`config.mk`:
```
export PLATFORM = ihp-sg13g2
export DESIGN_NAME = xs3_bcd_seq_conv
export DESIGN_NICKNAME = d
export VERILOG_FILES = /design/src/rtl/xs3_bcd_seq_conv.sv
export SDC_FILE = /design/constraint.sdc
export NUM_CORES = 1
export LEC_CHECK = 0
export BUFFER_PORTS_ARGS = -buffer_cell sg13g2_buf_2
export CORE_MARGIN = 24
export CORE_UTILIZATION = 30
export DETAILED_ROUTE_END_ITERATION = 7
export GPL_ROUTABILITY_DRIVEN = 0
export HOLD_SLACK_MARGIN = 0.03
export PLACE_DENSITY = 0.49
export SYNTH_ARGS = -nofsm -noshare
export SYNTH_HDL_FRONTEND = slang
export SYNTH_SLANG_ARGS = --single-unit
```
`constraint.sdc`:
```
create_clock -name clk -period 0.9 [get_ports clk]
set_input_delay 0.18 -clock clk [delete_from_list [all_inputs] [get_ports clk]]
set_output_delay 0.18 -clock clk [all_outputs]
set_load 0.02 [all_outputs]
```
`src/rtl/xs3_bcd_seq_conv.sv`:
```
// Sequential excess-3 to BCD converter: one nibble per clock, LSD first, valid/ready on both sides.
// Optional XS3_BIDIR_EN adds a dir port selecting the BCD->XS3 encode direction.
module xs3_bcd_seq_conv #(
  parameter int unsigned DIGITS = 4
) (
  input  logic                  clk,
  input  logic                  rst_n,
  input  logic                  in_valid,
  output logic                  in_ready,
  input  logic [4*DIGITS-1:0]   din,
`ifdef XS3_BIDIR_EN
  input  logic                  dir,
`endif
  output logic                  out_valid,
  input  logic                  out_ready,
  output logic [4*DIGITS-1:0]   dout,
  output logic                  err,
  output logic [DIGITS-1:0]     err_mask
);

  localparam int unsigned W  = 4 * DIGITS;
  localparam int unsigned CW = $clog2(DIGITS) + 1;

  typedef enum logic [1:0] {StIdle, StConv, StDone} state_e;

  state_e            state_q, state_d;
  logic [CW-1:0]     cnt_q, cnt_d;
  logic [W-1:0]      sh_q, sh_d;
  logic [W-1:0]      dout_q, dout_d;
  logic [DIGITS-1:0] mask_q, mask_d;
  logic              err_q, err_d;

  logic [3:0]        nib;
  logic [3:0]        dig_res;
  logic              dig_bad;

`ifdef XS3_BIDIR_EN
  logic              dir_q, dir_d;
`endif

  // The digit under conversion always sits in the low nibble of the shift register.
  assign nib = sh_q[3:0];

  always_comb begin
    dig_res = 4'hF;
    dig_bad = 1'b1;
`ifdef XS3_BIDIR_EN
    if (dir_q) begin
      if (nib <= 4'd9) begin
        dig_res = nib + 4'd3;
        dig_bad = 1'b0;
      end
    end else begin
      if (nib >= 4'd3 && nib <= 4'd12) begin
        dig_res = nib - 4'd3;
        dig_bad = 1'b0;
      end
    end
`else
    if (nib >= 4'd3 && nib <= 4'd12) begin
      dig_res = nib - 4'd3;
      dig_bad = 1'b0;
    end
`endif
  end

  always_comb begin
    state_d = state_q;
    cnt_d   = cnt_q;
    sh_d    = sh_q;
    dout_d  = dout_q;
    mask_d  = mask_q;
    err_d   = err_q;
`ifdef XS3_BIDIR_EN
    dir_d   = dir_q;
`endif
    unique case (state_q)
      StIdle: begin
        if (in_valid) begin
          state_d = StConv;
          sh_d    = din;
          cnt_d   = '0;
          mask_d  = '0;
          err_d   = 1'b0;
`ifdef XS3_BIDIR_EN
          dir_d   = dir;
`endif
        end
      end
      StConv: begin
        sh_d = sh_q >> 4;
        for (int unsigned i = 0; i < DIGITS; i++) begin
          if (cnt_q == CW'(i)) begin
            dout_d[4*i +: 4] = dig_res;
            mask_d[i]        = dig_bad;
          end
        end
        err_d = |mask_d;
        cnt_d = cnt_q + CW'(1);
        if (cnt_q == CW'(DIGITS - 1)) begin
          state_d = StDone;
        end
      end
      StDone: begin
        // A simultaneous in_valid is not taken here; acceptance needs a full IDLE cycle.
        if (out_ready) begin
          state_d = StIdle;
        end
      end
      default: state_d = StIdle;
    endcase
  end

  always_ff @(posedge clk or negedge rst_n) begin
    if (!rst_n) begin
      state_q <= StIdle;
      cnt_q   <= '0;
      sh_q    <= '0;
      dout_q  <= '0;
      mask_q  <= '0;
      err_q   <= 1'b0;
    end else begin
      state_q <= state_d;
      cnt_q   <= cnt_d;
      sh_q    <= sh_d;
      dout_q  <= dout_d;
      mask_q  <= mask_d;
      err_q   <= err_d;
    end
  end

`ifdef XS3_BIDIR_EN
  always_ff @(posedge clk or negedge rst_n) begin
    if (!rst_n) begin
      dir_q <= 1'b0;
    end else begin
      dir_q <= dir_d;
    end
  end
`endif

  assign in_ready  = (state_q == StIdle);
  assign out_valid = (state_q == StDone);
  assign dout      = dout_q;
  assign err       = err_q;
  assign err_mask  = mask_q;

endmodule

```
==> results of run 1 <==
==> cells in the final DEF (no fill, tap or decap), drive strengths merged <==
cell type,netlist,final
and2,14,14
o21ai,34,34
nor4,1,1
a21oi,21,21
buf,11,98
nand3,1,1
xnor2,1,1
a22oi,8,8
dfrbpq,42,42
nor3,1,1
or2,1,1
nand2b,4,4
nor2,13,13
mux2,10,10
nand3b,1,1
nand2,35,35
inv,9,15
nor2b,4,4
==> Yosys cell counts (all sizes together) <==
cell type  number
nor4            1
nor2           13
nor2b           4
and2           14
dfrbpq         42
buf            11
nand3b          1
o21ai          34
xnor2           1
nand2          35
inv             9
mux2           10
nand2b          4
a22oi           8
nor3            1
a21oi          21
nand3           1
or2             1
==> logic make-up (layout without fill, tap and decap cells) <==
group / count (synthesis) / after routing / share of synthesized area, %
XOR/XNOR: 1 / 1 / 0.3941
AND/OR/NAND/NOR: 75 / 75 / 17.29
buffers and inverters: 20 / 113 / 5.468
AO/OA/AOI/OAI: 63 / 63 / 16.05
multiplexers: 10 / 10 / 4.927
flip-flops: 42 / 42 / 55.87
==> stage by stage <==
| stage | hold slack (ns) | area [sq um] | instances |
|---|---|---|---|
| 3_5_place_dp | 0.2770 | 4293 | 284 |
| 5_1_grt | 0.1241 | 4580 | 304 |
| 3_3_place_gp | 0.2703 | 4293 | 284 |
| 2_1_floorplan | 0.2616 | 3683 | 211 |
| 6_report | 0.1486 | 4580 | 304 |
| 4_1_cts | 0.1384 | 4516 | 301 |
==> power breakdown <==
group	switching, uW	internal (uW)	total, uW
Clock	430	387	818
Combinational	1700	1490	3190
Sequential	295	3600	3890
==> state kept, by name, summed over array words and instances, names as in the netlist <==
name / cells
cnt_q: 3
dout: 16
sh_q: 16
err_mask: 4
err: 1
state_q: 2
==> timing repair <==
item	in CTS	in global routing
setup buffers	2	3
gates resized for setup	13	8
pin swaps	6	6
endpoints found under the setup margin	18	37
==> final cells by class <==
class                   instances  area (sq um)
repair buffers                 89         843.7
fillers                       759          7105
clock buffers                   9         130.6
multi-input cells             149          1453
inverters                       9         50.80
flip-flops and latches         42          2068
clock inverters                 6         32.66
==> final timing paths <==
kind                       startpoint     endpoint  depth (start not counted)
setup / recovery           state_q[0]      dout[0]                          4
min in group asynchronous       rst_n  err_mask[2]                          2
hold / removal                 din[9]      sh_q[9]                          3
max in group asynchronous       rst_n      dout[4]                          2
hold reg to reg               dout[7]      dout[7]                          2
setup reg to reg           state_q[0]      dout[0]                          4
==> worst max-delay path, cell delays in order (launching register included) <==
cell      delay [ns]
dfrbpq_2        0.22
nor2b_2         0.14
buf_4           0.13
nand2_2         0.12
mux2_1          0.17
==> per-layer routing <==
layer,share of wire [%],wire [microns]
Metal2,49,3624
Metal5,0,0
Metal4,0.39,29
Metal3,51,3761
==> reports/results.txt, run 1 <==
outcome -> finished clean
first-pass GRT wire length -> 11810 microns
average wire per standard cell -> 24.39 microns
core area -> 11680 sq um
most used routing layer -> Metal2
Ys Warns -> 1
post-route total power -> 7901 uW
DRC viols -> 0
htree depth -> 3
well tap count -> 0
ranking of synthesized cells by area -> dfrbpq_1 (56%), o21ai_1 (8.4%), nand2_1 (5.9%)
PortBufs -> 42
routed wire length -> 7415 microns
share of cells above drive strength 1 -> 29.61%
top cell type by total area after synthesis -> dfrbpq_1
Die W -> 158.8 microns
final hold vios -> 0
initial core utilization -> 31.52%
hold_buf cts -> 0
Slew @ Worst Pin -> 0.2430 ns
R2R setup slack -> 0.004 ns
clk slew on worst S/H paths -> 0.05 ns
final net count -> 320
final setup fails -> 0
Routed Antenna Nets -> 0
CTS Buffer Depth -> 2
post-synthesis cell type count -> 26
syn avg cell area -> 17.46 sq um
total iterations of the first detailed-routing run -> 4
Metal4 GRT Util -> 0%
DP Worst Slack -> -0.02361 ns
Layout Area Growth over Synthesis -> 24.34%
Vias per Instance -> 5.592
Tot GR Track Use -> 4.146%
CTS Buf Count -> 9
final slew viol count -> 0
initial DRC count -> 85
initial antenna violation count -> 0
largest net degree at the start of global routing -> 9
syn nets -> 231
die area -> 25220 sq um
Sink Count -> 42
Slew HR -> 90.31%
Metal2 GRT Util -> 9.086%
clock latency on the worst-skew pair -> 0.23 ns
vias in the first global route -> 1838
Metal3 Track Usage GR -> 7.616%
number of antenna diodes -> 0
RSZ-0062 raised after global routing -> yes
Worst VDD drop -> 0.01857 V
power density over the cells -> 1725 nW/um^2
Die Ht -> 158.8 microns
Cell Rows -> 28
Tcrit/Tclk final -> 99.58%
Final Util -> 39.19%
WP data arrival -> 1.01 ns
Detailed Place HPWL -> 5849 microns
total of max-cap violations -> 0
Worst Skew -> 0.005655 ns
Yosys reg bits -> 42
top-level port count -> 43
crit end category -> flip-flop
Leak -> 0.4636 uW
Critical Path RT -> 1.02 ns
total grt overflow -> 0
Post-Synthesis Cells -> 211
CTS tree -> built
root buf cell -> buf_4
sequential fraction of the synthesis area -> 55.87%
Worst Hold Class -> in -> reg
CP Class -> reg -> reg
Mapped Area -> 3683 sq um
CP Launch Type -> flip-flop
FMAX -> 1116 MHz
post-layout min period -> 0.8962 ns
CP Max Fanout -> 6
Synth top area share -> 55.87%
max-fanout violation count -> 0
final setup margin -> 0.003788 ns
DR vias -> 1700
setup_tns -> 0 ns
(Power assumes the default switching activity.)
==> inputs of run 2 (changes only) <==
--- a/config.mk
+++ b/config.mk
@@ -12,6 +12,7 @@
 export GPL_ROUTABILITY_DRIVEN = 0
 export HOLD_SLACK_MARGIN = 0.03
 export PLACE_DENSITY = 0.49
+export REMOVE_ABC_BUFFERS = 1
 export SYNTH_ARGS = -nofsm -noshare
 export SYNTH_HDL_FRONTEND = slang
 export SYNTH_SLANG_ARGS = --single-unit
==> run 2 against run 1 <==
Against the previous run:
- the flow now finishes with violations (setup timing)
- non-clock buffer count up 9
- maximum frequency down 3.6%
- clock power up 1%
- global-route usage up 0.065 points
- critical path depth unchanged
- clock skew up 0.0023 ns
- sequential share of layout area down 2.1 points
- combinational power up 14%
- worst hold slack worse by 0.0045 ns
- first-iteration DRC count down 26%
- sequential power about the same
- critical path type is now reg -> out
- highest routed layer unchanged
==> reports/results.txt, run 2 (synthesis gave the netlist of run 1 again) <==
largest net degree at the start of global routing -> 9 (unchanged)
worst r2r src -> state_q[0]
failing checks -> setup timing
crit end category -> output port
post-route total power -> 8361 uW (+5.8%)
total grt overflow -> 0 (unchanged)
CTS tree -> built
Worst Skew -> 0.007969 ns (+0.002314 ns)
Vias per Instance -> 5.550 (-0.76%)
initial core utilization -> 31.52% (unchanged)
number of antenna diodes -> 0 (unchanged)
Worst Hold Class -> in -> reg
clock latency on the worst-skew pair -> 0.24 ns (about the same)
CTS Buffer Depth -> 2 (unchanged)
Layout Area Growth over Synthesis -> 30.64%
DRC viols -> 0 (unchanged)
setup_tns -> -0.08497 ns (-0.08497 ns)
multi-input logic area -> 1488 sq um (+2.4%)
top-level port count -> 43 (unchanged)
core area -> 11680 sq um (unchanged)
average wire per standard cell -> 23.72 microns (-2.8%)
power density over the cells -> 1738 nW/um^2 (+0.71%)
max-fanout violation count -> 0 (unchanged)
Die Ht -> 158.8 microns (unchanged)
die area -> 25220 sq um (unchanged)
routed wire length -> 7424 microns (+0.12%)
first-pass GRT wire length -> 11930 microns (+1.0%)
final hold vios -> 0 (unchanged)
Slew @ Worst Pin -> 0.2069 ns (-0.03609 ns)
most common cell after layout, fill and taps aside -> buf_2
CTS Buf Count -> 9 (unchanged)
final setup fails -> 11 (+11)
initial antenna violation count -> 0 (unchanged)
WP data arrival -> 0.75 ns (-0.26 ns)
Cell Rows -> 28 (unchanged)
RSZ-0062 raised after global routing -> yes
htree depth -> 3 (unchanged)
total of max-cap violations -> 0 (unchanged)
clk slew on worst S/H paths -> 0.05 ns (about the same)
Hold Crit Start -> out_ready
share of cells above drive strength 1 -> 36.10% (+6.5 points)
CP Max Fanout -> 4 (-2)
post-layout min period -> 0.9299 ns (+0.03368 ns)
Fin Hold WS -> 0.1442 ns (-0.004463 ns)
Slew HR -> 91.75% (+1.4 points)
crit path to -> out_valid
final slew viol count -> 0 (unchanged)
crit path from -> state_q[0]
DP Worst Slack -> -0.02828 ns (-0.004668 ns)
Critical Path RT -> 0.72 ns (-0.30 ns)
total iterations of the first detailed-routing run -> 4 (unchanged)
CP Class -> reg -> out
Tcrit/Tclk final -> 103.3% (+3.7 points)
Worst VDD drop -> 0.01840 V (-0.91%)
Sink Count -> 42 (unchanged)
Detailed Place HPWL -> 5811 microns (-0.66%)
DR vias -> 1737 (+2.2%)
final net count -> 329 (+2.8%)
R2R setup slack -> -0.02 ns (-0.02 ns)
Die W -> 158.8 microns (unchanged)
vias in the first global route -> 1869 (+1.7%)
most frequent cells in the layout -> buf_2 (57), dfrbpq_1 (35), o21ai_1 (34), buf_1 (28), nand2_1 (23)
final setup margin -> -0.02990 ns (-0.03368 ns)
root buf cell -> buf_4
Routed Antenna Nets -> 0 (unchanged)
CP Launch Type -> flip-flop
Tot GR Track Use -> 4.211% (+0.065 points)
FMAX -> 1075 MHz (-3.6%)
worst reg2reg path endpoint -> err_mask[3]
initial DRC count -> 63 (-26%)
Leak -> 0.4515 uW (-2.6%)
Reg2Reg Depth -> 7 (+3)
fillers -> 763 (+0.53%)
outcome -> finished with violations
PortBufs -> 42 (unchanged)
Reg area -> 2070 sq um (about the same)
well tap count -> 0 (unchanged)
[run 2: cell count changes in the layout (fill, tap and decap cells not counted)]
cell      delta
buf_16       +1
a21oi_1      -1
nor2_2       +3
buf_1        -4
nand2_1      -5
buf_2        +9
nand2_2      +5
a21oi_2      +1
buf_8        +6
nor2_1       -3
dfrbpq_2     +1
buf_4        -3
dfrbpq_1     -1
[run 2: final cells by class]
| cell class | instances | share of cell area [%] |
|---|---|---|
| Clock buffer | 9 | 2.715 |
| Inverter | 9 | 1.056 |
| Sequential cell | 42 | 43.02 |
| Multi-Input combinational cell | 149 | 30.92 |
| Clock inverter | 6 | 0.6787 |
| Timing Repair Buffer | 98 | 21.61 |
[run 2: worst max-delay path: stages, from the launching register on]
cell	delay (ns)
dfrbpq_2	0.20
buf_8	0.08
buf_16	0.07
nor2_2	0.07
buf_8	0.09
[run 2: metrics by stage]
| stage | instances | utilization (%) | instance area (sq um) |
|---|---|---|---|
| final | 313 | 41.18 | 4812 |
| after global routing | 313 | 41.18 | 4812 |
| after CTS | 308 | 39.92 | 4665 |
| after detailed placement | 284 | 37.07 | 4331 |
| after global placement | 284 | 37.07 | 4331 |
| after floorplan | 200 | - | 3533 |
[run 2: how the worst min path moves through the flow]
| stage | end | slack [ns] | depth (start not counted) |
|---|---|---|---|
| floorplan | sh_q[10] | 0.26 | 2 |
| global placement | sh_q[8] | 0.27 | 2 |
| detailed placement | sh_q[4] | 0.28 | 2 |
| finish | state_q[1] | 0.14 | 3 |
| CTS | state_q[1] | 0.12 | 3 |
| global route | state_q[1] | 0.14 | 3 |
[run 2: where the power goes]
group,switching [uW],internal (uW)
logic,1820,1830
registers,293,3600
clock network,438,387
[run 2: timing repair]
action | CTS | global route
endpoints found under the hold margin | 0 | 0
resized for setup | 20 | 25
setup endpoints to repair | 19 | 40
setup buffers | 9 | 5
hold buffers | 0 | 0
pin swaps | 9 | 16
[run 2: per-layer routing]
metal	routed length, microns	GRT usage [%]	vias up	part of all wire (%)
Metal4	111	0	0	1.5
Metal2	3554	9.279	767	48
Metal3	3758	7.698	17	51
Metal1	-	-	953	-
Metal5	0	0	-	0
